--- src/rtl/mavg_ctrl.sv ---
// Sequencing controller for a moving-average engine: paces samples, resets the engine on
// reconfiguration, hides warm-up results and buffers valid results in a one-entry output stage.
module mavg_ctrl #(
   parameter int DW = 16,
   parameter int PW = 16
) (
   input  logic                 clk,
   input  logic                 rst,
   input  logic                 cfg_en,
   input  logic [2:0]           cfg_mode,
   input  logic                 cfg_orm,
   input  logic [PW-1:0]        cfg_period,
   input  logic                 clr_status,
   input  logic signed [DW-1:0] src_data,
   input  logic                 src_valid,
   output logic                 src_ready,
   output logic                 eng_rst_n,
   output logic                 eng_enable,
   output logic                 eng_data_refresh,
   output logic signed [DW-1:0] eng_din,
   output logic [2:0]           eng_mode,
   output logic                 eng_orm,
   input  logic signed [DW-1:0] eng_dout,
   input  logic                 eng_pulse,
   output logic signed [DW-1:0] m_data,
   output logic                 m_valid,
   input  logic                 m_ready,
   output logic                 underrun,
   output logic                 overrun,
   output logic [1:0]           state
);

   localparam logic [1:0] S_IDLE    = 2'b00;
   localparam logic [1:0] S_ENG_RST = 2'b01;
   localparam logic [1:0] S_WARMUP  = 2'b10;
   localparam logic [1:0] S_RUN     = 2'b11;

   logic [PW-1:0] period_sh;
   logic [PW-1:0] tick_cnt;
   logic          rst_cnt;
   logic [4:0]    ref_cnt;
   logic          fwd_r;
   logic          fwd_p;

   logic          running;
   logic          cfg_chg;
   logic          run_ok;
   logic          tick;
   logic          accept;
   logic          fwd_pulse;
   logic          load;
   logic [4:0]    win;
   logic [4:0]    ref_idx;

   // Window length of the currently shadowed mode; 8pt is held back for 16 refreshes.
   always_comb begin
      win = 5'd1;
      case (eng_mode)
         3'b000:  win = 5'd1;
         3'b001:  win = 5'd2;
         3'b010:  win = 5'd3;
         3'b011:  win = 5'd4;
         3'b100:  win = 5'd16;
         3'b101:  win = 5'd16;
         default: win = 5'd1;
      endcase
   end

   assign running    = state[1];
   assign eng_rst_n  = running;
   assign eng_enable = running;
   assign cfg_chg    = (cfg_mode != eng_mode) | (cfg_orm != eng_orm) | (cfg_period != period_sh);
   assign run_ok     = running & cfg_en & ~cfg_chg;
   assign tick       = (tick_cnt == period_sh);
   assign src_ready  = run_ok & tick;
   assign accept     = src_ready & src_valid;
   assign ref_idx    = ref_cnt + 5'd1;
   assign fwd_pulse  = eng_pulse & fwd_p & run_ok;
   assign load       = fwd_pulse & (~m_valid | m_ready);

   always_ff @(posedge clk or posedge rst) begin
      if (rst) begin
         state     <= S_IDLE;
         eng_mode  <= 3'b000;
         eng_orm   <= 1'b0;
         period_sh <= '0;
         tick_cnt  <= '0;
         rst_cnt   <= 1'b0;
         ref_cnt   <= 5'd0;
      end else begin
         case (state)
            S_IDLE: begin
               if (cfg_en) begin
                  eng_mode  <= cfg_mode;
                  eng_orm   <= cfg_orm;
                  period_sh <= cfg_period;
                  rst_cnt   <= 1'b0;
                  state     <= S_ENG_RST;
               end
            end
            S_ENG_RST: begin
               if (!cfg_en) begin
                  state <= S_IDLE;
               end else if (rst_cnt) begin
                  tick_cnt <= '0;
                  ref_cnt  <= 5'd0;
                  state    <= S_WARMUP;
               end else begin
                  rst_cnt <= 1'b1;
               end
            end
            default: begin
               if (!cfg_en) begin
                  state <= S_IDLE;
               end else if (cfg_chg) begin
                  eng_mode  <= cfg_mode;
                  eng_orm   <= cfg_orm;
                  period_sh <= cfg_period;
                  rst_cnt   <= 1'b0;
                  state     <= S_ENG_RST;
               end else begin
                  tick_cnt <= tick ? '0 : tick_cnt + PW'(1);
                  if (state == S_WARMUP && accept) begin
                     ref_cnt <= ref_idx;
                     if (ref_idx == win)
                        state <= S_RUN;
                  end
               end
            end
         endcase
      end
   end

   // The forward flag travels with the refresh, then one more stage so it lines up with the pulse.
   always_ff @(posedge clk or posedge rst) begin
      if (rst) begin
         eng_data_refresh <= 1'b0;
         eng_din          <= '0;
         fwd_r            <= 1'b0;
         fwd_p            <= 1'b0;
      end else begin
         eng_data_refresh <= accept;
         if (accept)
            eng_din <= src_data;
         fwd_r <= accept & ((ref_idx >= win) | (state == S_RUN));
         fwd_p <= eng_data_refresh & fwd_r & run_ok;
      end
   end

   always_ff @(posedge clk or posedge rst) begin
      if (rst) begin
         m_data  <= '0;
         m_valid <= 1'b0;
      end else if (load) begin
         m_data  <= eng_dout;
         m_valid <= 1'b1;
      end else if (m_valid && m_ready) begin
         m_valid <= 1'b0;
      end
   end

   always_ff @(posedge clk or posedge rst) begin
      if (rst) begin
         underrun <= 1'b0;
         overrun  <= 1'b0;
      end else begin
         if (run_ok && tick && !src_valid)
            underrun <= 1'b1;
         else if (clr_status)
            underrun <= 1'b0;
         if (fwd_pulse && m_valid && !m_ready)
            overrun <= 1'b1;
         else if (clr_status)
            overrun <= 1'b0;
      end
   end

endmodule

--- config.mk ---
export PLATFORM = ihp-sg13g2
export DESIGN_NAME = mavg_ctrl
export DESIGN_NICKNAME = d
export VERILOG_FILES = /design/src/rtl/mavg_ctrl.sv
export SDC_FILE = /design/constraint.sdc
export NUM_CORES = 1
export LEC_CHECK = 0
export BUFFER_PORTS_ARGS = -buffer_cell sg13g2_buf_2
export CELL_PAD_IN_SITES_DETAIL_PLACEMENT = 0
export CELL_PAD_IN_SITES_GLOBAL_PLACEMENT = 1
export CORE_ASPECT_RATIO = 2
export CORE_MARGIN = 20
export CORE_UTILIZATION = 48
export CTS_CLUSTER_DIAMETER = 200
export DETAILED_ROUTE_END_ITERATION = 7
export GPL_ROUTABILITY_DRIVEN = 0
export PLACE_DENSITY = 0.92
export SETUP_SLACK_MARGIN = 0.4
export SYNTH_ARGS = -nofsm -noshare
export SYNTH_HDL_FRONTEND = slang
export SYNTH_SLANG_ARGS = --single-unit
--- constraint.sdc ---
create_clock -name clk -period 3.9 [get_ports clk]
set_input_delay 1.17 -clock clk [delete_from_list [all_inputs] [get_ports clk]]
set_output_delay 1.17 -clock clk [all_outputs]
set_load 0.02 [all_outputs]
==> metrics.md, run 1 <==
| Metric | Value |
|---|---|
| Result of the run | finished with violations |
| Initial DRC count | 195 |
| Die W | 128.4 um |
| Via count | 3141 |
| GRT Resource Usage Total | 7.819% |
| Fill cell instance count of the final layout | 767 |
| Count of cell instances traversed by the critical path | 8 |
| Starting Density | 49.12% |
| Reg2reg end | m_data[1] |
| Number of antenna repair diodes | 0 |
| Slew at the pin closest to its max-slew limit | 0.3716 ns |
| Required time reported for the critical path endpoint | 2.73 ns |
| Global-route congestion overflow total | 0 |
| Endpoint type of the worst setup path | primary output |
| Sinks on Clock Net | 82 |
| Relative slew slack | 85.18% |
| Cell type group with the largest total delay on the critical path | simple AND/OR/NAND/NOR gates |
| Via count of the first global-routing pass | 3154 |
| Leakage dissipation | 446.4 nW |
| Final nets | 560 |
| DRC violation count after routing | 0 |
| Number of cell rows | 46 |
| Number of antenna-violating nets in the routed design | 0 |
| Insertion delay to the later sink of the worst-skew pair | 0.30 ns |
| Synthesized netlist cell count | 365 |
| Number of max-cap violations | 0 |
| Number of antenna violations at the first check in global routing | 0 |
| Post-synthesis to final-layout area growth | 22.66% |
| Cell Chain, Critical Path | buf_2 > xnor2_1 > nand4_1 > buf_4 > or2_1 > nor4_2 > and2_1 > buf_2 |
| CP Buf/Inv Count | 3 |
| Sequential cell area fraction in the yosys report | 53.54% |
| Number of library cell types mapped by synthesis | 34 |
| R2r setup slk | 2.02 ns |
| Slowest cell on the critical path | nor4_2 |
| Violated checks | max-fanout violations |
| Clock slew seen by the registers of the worst setup and hold paths | 0.03 ns |
| Net Count, Synth | 424 |
| Pin count of the biggest net entering global routing | 17 |
| Start point of the critical path | cfg_period[9] |
| Main synth FF type | dfrbpq_1 |
| Avg Inst Size Synth | 20.55 um^2 |
| Number of optimization iterations in the first detailed-route pass | 4 |
| Most frequent cell on the critical path | buf_2 |
| Peak per-stage delay on the critical path | 0.21 ns |
| Final hold slack | 0.2825 ns |
| Library cell used as clock root buffer | buf_8 |
| H-tree lvl count | 4 |
| Number of vias per cell after detailed routing | 6.123 |
| Hold Vio Cnt, Final | 0 |
| Arrival time of the worst setup path | 2.27 ns |
| Port Buffers | 103 |
| Area of the placeable core | 0.01527 mm^2 |
| Setup repair after global routing missed its margin | false |
| TritonCTS clock tree | done |
| Worst hold path depth | 1 |
| Worst-case clock buffer depth | 2 |
| Worst IR Drop VDD | 2.352 mV |
| Final critical delay including setup and external delays | 3.436 ns |
| Inserted tap cell count | 0 |
| Netlist Area Pre-Place | 0.007503 mm^2 |
| Maximum operating frequency | 291.0 MHz |
| Setup crit start kind | primary input |
| Yosys warns | 1 |
| Setup TNS Final | 0 ns |
| Cell Pwr Density | 255.3 mW/mm^2 |
| Max-slew violation count | 0 |
| Number of synthesized register bits | 82 |
| Final Skew | 0.01272 ns |
| Part of the cycle the worst path needs | 88.10% |
| Number of buffers created by CTS | 17 |
| CP max FO | 6 |
| WL final | 15560 um |
| Critical Path Sink | src_ready |
| CP Class | primary input to primary output |
| Max-fanout violation count | 1 |
| Worst min-delay path class | register to register |
| Boundary Pins | 104 |
| Hpwl dp | 12580 um |
| Die Y-Extent | 216.8 um |
| Worst r2r src | period_sh[3] |
| Avg WL per Cell | 30.32 um |
| Design Power | 2.350 mW |
| Die area | 0.02784 mm^2 |
| Global-route wire length before repair | 23260 um |
| Share of layout cells above drive strength 1 | 26.12% |
| Logic depth of the worst register-to-register path | 9 |
| # setup viols final | 0 |
[registers in the layout, indices dropped and copies added (netlist names), 2 cells and up]
signal	count
tick_cnt	16
eng_mode	3
state	2
m_data	16
eng_din	16
period_sh	16
ref_cnt	5
[what timing repair did]
| item | 4_1_cts | 5_1_grt |
|---|---|---|
| endpoints found under the setup margin | 0 | 1 |
| setup buffers | 0 | 1 |
| resized for setup | 0 | 0 |
| hold buffers | 0 | 0 |
[cells in the mapped netlist, types with 2 or more instances]
cell type  number  area (um^2)
nor4_2          4        87.09
dfrbpq_1       82         4017
nor4_1          7        76.20
nand2b_1        6        54.43
mux2_1         48        870.9
nand4_1         9        97.98
nand3b_1        3        38.10
nand2_1        17        123.4
nor3_1          9        81.65
xor2_1         30        435.5
nand3_1         8        72.58
buf_8           4        94.35
buf_2           3        27.22
nor2b_1         6        54.43
or2_1           2        18.14
and4_1          2        29.03
inv_1          18        97.98
o21ai_1        22        199.6
buf_1           5        36.29
mux2_2          7        139.7
xnor2_1        18        261.3
a21o_1          3        38.10
nor2_1         22        159.7
buf_4           3        43.55
and2_1          5        45.36
a22oi_1         3        32.55
buf_16          2        90.72
a21oi_1        11        99.79
[kinds of logic after synthesis]
kind of cell	count (synthesis)	synth area share [%]
flops	82	53.54
compound gates	40	5.126
mux	55	13.47
xor+xnor	48	9.287
buf+inv	35	5.200
simple gates	105	13.37
[routing by layer]
layer   up-vias  wire, um  part of all wire [%]  GRT usage (%)
Metal1     1612         -                     -              -
Metal2     1453      9801                    63          23.66
Metal4        0       547                   3.5         0.5215
Metal3       76      5207                    33          8.653
Metal5        -         0                     0              0
[cell usage in the layout (no fill, tap or decap), types with 11 or more instances in the layout]
cell type  synthesis  layout
buf_2              3     103
dfrbpq_1          82      82
mux2_1            48      48
inv_1             18      32
xor2_1            30      30
buf_1              5      30
nor2_1            22      22
o21ai_1           22      22
xnor2_1           18      18
nand2_1           17      17
buf_16             2      16
a21oi_1           11      11
[how the worst min path moves through the flow]
| stage | endpoint | startpoint |
|---|---|---|
| 6_report | fwd_p | fwd_r |
| 5_1_grt | overrun | overrun |
| 4_1_cts | fwd_p | eng_data_refresh |
| 3_5_place_dp | fwd_p | fwd_r |
| 3_3_place_gp | fwd_p | fwd_r |
| 2_1_floorplan | fwd_p | fwd_r |
[final cells by class]
type	count	area [um^2]	share of cell area [%]
flip-flops and latches	82	4017	43.65
multi-input cells	248	3095	33.64
repair buffers	134	1167	12.68
clock buffers	17	749.3	8.143
inverters	18	97.98	1.065
clock inverters	14	76.20	0.8281
[report_power, final]
part	switching [mW]	internal, mW
logic	0.101	0.104
clock network	0.276	0.624
registers	0.0437	1.20
total	0.421	1.93
[per-stage QoR]
step | instances | setup slack [ns] | util [%] | cell area [um^2]
after floorplan | 365 | 0.8252 | - | 7503
after global placement | 481 | 0.4765 | 54.75 | 8363
after detailed placement | 481 | 0.4526 | 54.75 | 8363
after CTS | 512 | 0.4493 | 60.16 | 9188
after global routing | 513 | 0.3985 | 60.25 | 9203
final | 513 | 0.4641 | 60.25 | 9203
(Power assumes the default switching activity.)
==> inputs of run 2 (changes only) <==
--- a/config.mk
+++ b/config.mk
@@ -15,6 +15,7 @@
 export DETAILED_ROUTE_END_ITERATION = 7
 export GPL_ROUTABILITY_DRIVEN = 0
 export PLACE_DENSITY = 0.92
+export REMOVE_ABC_BUFFERS = 1
 export SETUP_SLACK_MARGIN = 0.4
 export SYNTH_ARGS = -nofsm -noshare
 export SYNTH_HDL_FRONTEND = slang
==> metrics.md, run 2 (same netlist as run 1, synthesis figures left out) <==
| Metric | Value |
|---|---|
| Setup TNS Final | 0 ns |
| Number of max-cap violations | 0 |
| Cell Chain, Critical Path | buf_2 > xnor2_1 > nand4_1 > buf_4 > or2_1 > nor4_2 > and2_1 > buf_2 |
| Boundary Pins | 104 |
| Via count | 3159 |
| Final Skew | 0.006018 ns |
| Endpoint type of the worst setup path | primary output |
| Number of placed instances with taps included | 479 |
| Final nets | 558 |
| Max-fanout violation count | 1 |
| CP max FO | 6 |
| Area occupied by multi-input gates | 0.003095 mm^2 |
| DRC violation count after routing | 0 |
| Global-route wire length before repair | 22840 um |
| Peak per-stage delay on the critical path | 0.21 ns |
| Design internal power | 1.928 mW |
| Post-CTS Hold Buffers | 0 |
| Die Y-Extent | 216.8 um |
| Slowest cell on the critical path | and2_1 |
| Setup crit start kind | primary input |
| Die W | 128.4 um |
| Inserted tap cell count | 0 |
| Number of vias per cell after detailed routing | 6.182 |
| H-tree lvl count | 4 |
| Max-slew violation count | 0 |
| Number of antenna repair diodes | 0 |
| Worst min-delay path class | register to register |
| Hold Startpoint | fwd_r |
| Maximum operating frequency | 293.0 MHz |
| CP Buf/Inv Count | 3 |
| Library cell used as clock root buffer | buf_8 |
| Most common cell after layout, fill and taps aside | buf_2 |
| Post-synthesis to final-layout area growth | 22.47% |
| R2r setup slk | 1.88 ns |
| Setup Buffers After CTS | 0 |
| Leading cell types in the layout, fill and taps excluded | buf_2 (103), dfrbpq_1 (82), mux2_1 (48) |
| Required time reported for the critical path endpoint | 2.73 ns |
| Hpwl dp | 12340 um |
| Hold Crit Endpoint | fwd_p |
| Pin count of the biggest net entering global routing | 17 |
| Metal3 wire len | 5737 um |
| Worst-case clock buffer depth | 2 |
| Final critical delay including setup and external delays | 3.413 ns |
| Number of buffers created by CTS | 17 |
| Number of cell rows | 46 |
| Share of layout cells above drive strength 1 | 26.22% |
| Number of optimization iterations in the first detailed-route pass | 4 |
| Register Area | 0.004017 mm^2 |
| Setup repair after global routing missed its margin | false |
| Hold Vio Cnt, Final | 0 |
| Cell Pwr Density | 255.6 mW/mm^2 |
| Reg2reg end | m_data[10] |
| Most frequent cell on the critical path | buf_2 |
| Slew at the pin closest to its max-slew limit | 0.5157 ns |
| Die area | 0.02784 mm^2 |
| TritonCTS clock tree | done |
| Total routed wire length on the Metal2 layer | 9088 um |
| Via count of the first global-routing pass | 3087 |
| Sinks on Clock Net | 82 |
| Part of the cycle the worst path needs | 87.52% |
| Clock slew seen by the registers of the worst setup and hold paths | 0.03 ns |
| Global-route congestion overflow total | 0 |
| Worst IR Drop VDD | 3.303 mV |
| Result of the run | finished with violations |
| Worst r2r src | period_sh[3] |
| Post-cts sizing count | 0 |
| Cell type group with the largest total delay on the critical path | simple AND/OR/NAND/NOR gates |
| Total Metal4 wirelength after detailed routing | 625 um |
| Leakage dissipation | 449.0 nW |
| Switching pwr | 0.4195 mW |
| Logic depth of the worst register-to-register path | 9 |
| Avg WL per Cell | 30.24 um |
| Start point of the critical path | cfg_period[15] |
| Fill cell instance count of the final layout | 768 |
| Port Buffers | 103 |
| Area of the placeable core | 0.01527 mm^2 |
| Violated checks | max-fanout violations |
| Design Power | 2.348 mW |
| Starting Density | 49.12% |
| Arrival time of the worst setup path | 2.24 ns |
| CP Class | primary input to primary output |
| Number of antenna violations at the first check in global routing | 0 |
| GRT Resource Usage Total | 7.681% |
| Initial DRC count | 232 |
| Part of the total power dissipated in the clock network | 38.1% |
| Share of the core filled with cells | 60.16% |
| Relative slew slack | 79.43% |
| Worst hold path depth | 1 |
| Finished Layout Cells | 511 |
| Sequential cell fraction of total power | 53.0% |
| Insertion delay to the later sink of the worst-skew pair | 0.30 ns |
| Part of the power in combinational logic | 8.8% |
| # setup viols final | 0 |
| Final hold slack | 0.2638 ns |
| WL final | 15450 um |
| Number of antenna-violating nets in the routed design | 0 |
| Switching part of the total power | 17.87% |
==> run 2: cell types whose count changed in the layout (fill, tap and decap cells not counted), sizes merged <==
cell  before  now
buf      151  149
==> run 2: worst max path at each step <==
stage	endpoint	slack, ns	cells past startpoint
after CTS	src_ready	0.44	7
after global placement	src_ready	0.47	7
after floorplan	src_ready	0.84	5
after detailed placement	src_ready	0.45	7
final	src_ready	0.49	8
after global routing	src_ready	0.43	7
==> run 2: stage by stage <==
stage | setup WS, ns | area [um^2]
CTS | 0.4422 | 9174
detailed placement | 0.4485 | 8348
floorplan | 0.8406 | 7210
global route | 0.4343 | 9188
global placement | 0.4717 | 8348
finish | 0.4869 | 9188
==> run 2: cell type report <==
cell class / instances / area share, %
flip-flops and latches: 82 / 43.72
multi-input cells: 248 / 33.69
repair buffers: 132 / 12.54
clock buffers: 17 / 8.156
inverters: 18 / 1.066
clock inverters: 14 / 0.8294
==> run 2: routing by layer <==
metal	global-route usage [%]	share of wire, %
Metal5	0	0
Metal3	9.661	37
Metal2	22.18	59
Metal4	0.1304	4.0
==> run 2: power by group through the flow <==
stage / logic, mW / registers (mW) / clock network [mW]
after global routing: 0.226 / 1.25 / 0.942
final: 0.207 / 1.24 / 0.896
after global placement: 0.197 / 1.25 / 0
after CTS: 0.206 / 1.24 / 0.907
after floorplan: 0.128 / 1.25 / 0
after detailed placement: 0.202 / 1.25 / 0
==> inputs of run 3 (changes only) <==
--- a/config.mk
+++ b/config.mk
@@ -9,12 +9,12 @@
 export CELL_PAD_IN_SITES_DETAIL_PLACEMENT = 0
 export CELL_PAD_IN_SITES_GLOBAL_PLACEMENT = 1
 export CORE_ASPECT_RATIO = 2
-export CORE_MARGIN = 20
-export CORE_UTILIZATION = 48
+export CORE_MARGIN = 17
+export CORE_UTILIZATION = 44
 export CTS_CLUSTER_DIAMETER = 200
 export DETAILED_ROUTE_END_ITERATION = 7
 export GPL_ROUTABILITY_DRIVEN = 0
-export PLACE_DENSITY = 0.92
+export PLACE_DENSITY = 0.85
 export REMOVE_ABC_BUFFERS = 1
 export SETUP_SLACK_MARGIN = 0.4
 export SYNTH_ARGS = -nofsm -noshare
==> constraint.sdc (replaced) <==
create_clock -name clk -period 3.45 [get_ports clk]
set_input_delay 1.035 -clock clk [delete_from_list [all_inputs] [get_ports clk]]
set_output_delay 1.035 -clock clk [all_outputs]
set_load 0.02 [all_outputs]
==> metrics.md, run 3 (same netlist as run 1, synthesis figures left out) <==
| Metric | Value |
|---|---|
| CP max FO | 3 |
| TritonCTS clock tree | done |
| Leading cell types in the layout, fill and taps excluded | buf_2 (102), dfrbpq_1 (82), mux2_1 (48) |
| Hold Vio Cnt, Final | 0 |
| Violated checks | max-fanout violations |
| Post-CTS Hold Buffers | 0 |
| Switching pwr | 0.4791 mW |
| Share of the core filled with cells | 55.75% |
| Peak per-stage delay on the critical path | 0.21 ns |
| Worst min-delay path class | register to register |
| Part of the power in combinational logic | 8.8% |
| Setup crit start kind | primary input |
| Number of antenna repair diodes | 0 |
| Cell Pwr Density | 287.0 mW/mm^2 |
| Port Buffers | 103 |
| Min setup slack post-route | 0.4409 ns |
| Post-synthesis to final-layout area growth | 23.60% |
| Insertion delay to the later sink of the worst-skew pair | 0.30 ns |
| Clock slew seen by the registers of the worst setup and hold paths | 0.03 ns |
| Worst setup slack after placement | 0.2800 ns |
| Area occupied by multi-input gates | 0.003104 mm^2 |
| Library cell used as clock root buffer | buf_8 |
| Number of antenna-violating nets in the routed design | 0 |
| Sinks on Clock Net | 82 |
| Part of the cycle the worst path needs | 87.22% |
| CP Class | primary input to primary output |
| Number of optimization iterations in the first detailed-route pass | 4 |
| Maximum operating frequency | 332.3 MHz |
| Global-route wire length before repair | 22930 um |
| Most frequent cell on the critical path | nor4_2 |
| H-tree lvl count | 4 |
| Worst-case clock buffer depth | 2 |
| Number of vias per cell after detailed routing | 6.283 |
| Max-slew violation count | 0 |
| Total routed wire length on the Metal2 layer | 9028 um |
| Die area | 0.02763 mm^2 |
| Number of cell rows | 48 |
| Design internal power | 2.182 mW |
| Most common cell after layout, fill and taps aside | buf_2 |
| Final critical delay including setup and external delays | 3.009 ns |
| Max-fanout violation count | 1 |
| Number of antenna violations at the first check in global routing | 0 |
| Number of max-cap violations | 0 |
| Starting Density | 45.10% |
| Part of the total power dissipated in the clock network | 38.3% |
| Slew at the pin closest to its max-slew limit | 0.4651 ns |
| Final Skew | 0.007521 ns |
| Result of the run | finished with violations |
| GRT Resource Usage Total | 7.764% |
| DRC violation count after routing | 0 |
| Worst IR Drop VDD | 2.855 mV |
| Required time reported for the critical path endpoint | 2.41 ns |
| Arrival time of the worst setup path | 1.97 ns |
| Register Area | 0.004017 mm^2 |
| Metal3 wire len | 5658 um |
| Final nets | 560 |
| Share of layout cells above drive strength 1 | 26.71% |
| Via count of the first global-routing pass | 3189 |
| Leakage dissipation | 526.8 nW |
| Total Metal4 wirelength after detailed routing | 519 um |
| Hpwl dp | 11920 um |
| Setup TNS Final | 0 ns |
| Area of the placeable core | 0.01663 mm^2 |
| Sequential cell fraction of total power | 52.9% |
| Boundary Pins | 104 |
| Die Y-Extent | 218.7 um |
| Cell Chain, Critical Path | buf_16 > xor2_1 > nor4_2 > nand2_1 > nor4_2 > and2_2 > buf_8 |
| Switching part of the total power | 18.00% |
| Die W | 126.3 um |
| Fill cell instance count of the final layout | 891 |
| WL final | 15210 um |
| Number of buffers created by CTS | 17 |
| Via count | 3223 |
| Avg WL per Cell | 29.64 um |
| Endpoint type of the worst setup path | primary output |
| Slowest cell on the critical path | nor4_2 |
| Pin count of the biggest net entering global routing | 17 |
| Inserted tap cell count | 0 |
| Initial DRC count | 178 |
| Global-route congestion overflow total | 0 |
| Setup repair after global routing missed its margin | true |
| Relative slew slack | 81.45% |
| # setup viols final | 0 |
-- run 3: power groups by stage --
stage               clock network, mW  registers, mW  logic, mW
floorplan                           0           1.42      0.144
global placement                    0           1.42      0.222
detailed placement                  0           1.42      0.228
CTS                              1.03           1.41      0.231
global route                     1.07           1.41      0.259
finish                           1.02           1.41      0.235
-- run 3: final timing paths --
kind                                from           end  slack (ns)  cells past startpoint
max in group asynchronous            rst  period_sh[1]        1.78                      4
setup reg to reg            period_sh[7]    m_data[13]        1.46                      9
hold / removal                     fwd_r         fwd_p        0.28                      1
setup / recovery           cfg_period[7]     src_ready        0.44                      7
min in group asynchronous            rst   eng_mode[2]        1.10                      2
hold reg to reg                    fwd_r         fwd_p        0.28                      1
-- run 3: routing by layer --
| layer | track usage, % | vias to the layer above | part of all wire (%) |
|---|---|---|---|
| Metal5 | 0 | - | 0.0066 |
| Metal4 | 0.1682 | 2 | 3.4 |
| Metal2 | 22.64 | 1525 | 59 |
| Metal1 | - | 1610 | - |
| Metal3 | 9.734 | 86 | 37 |
-- run 3: area by class of cell --
type                       instances  area share (%)
multi-input combinational        248           33.48
sequential                        82           43.32
clock inverter                    14          0.8218
timing repair buffer             134           13.25
clock buffer                      17           8.081
inverter                          18           1.057
-- run 3: per-stage QoR --
| stage | hold WS (ns) | cells | total power, mW | cell area (um^2) |
|---|---|---|---|---|
| after floorplan | 0.2534 | 348 | 1.561 | 7210 |
| after global placement | 0.2701 | 476 | 1.639 | 8328 |
| after detailed placement | 0.2672 | 476 | 1.647 | 8328 |
| after CTS | 0.2769 | 509 | 2.670 | 9172 |
| after global routing | 0.2849 | 513 | 2.745 | 9273 |
| final | 0.2771 | 513 | 2.662 | 9273 |
-- run 3: worst max-delay path: cells and delay by family --
family	cells	cell delay (ns)
XOR/XNOR	1	0.10
buffers and inverters	2	0.14
AND/OR/NAND/NOR	4	0.69
-- run 3: repair_timing --
action	in CTS	in global routing
gates resized for setup	1	5
setup buffers	2	4
pin swaps	2	4
setup endpoints to repair	1	1
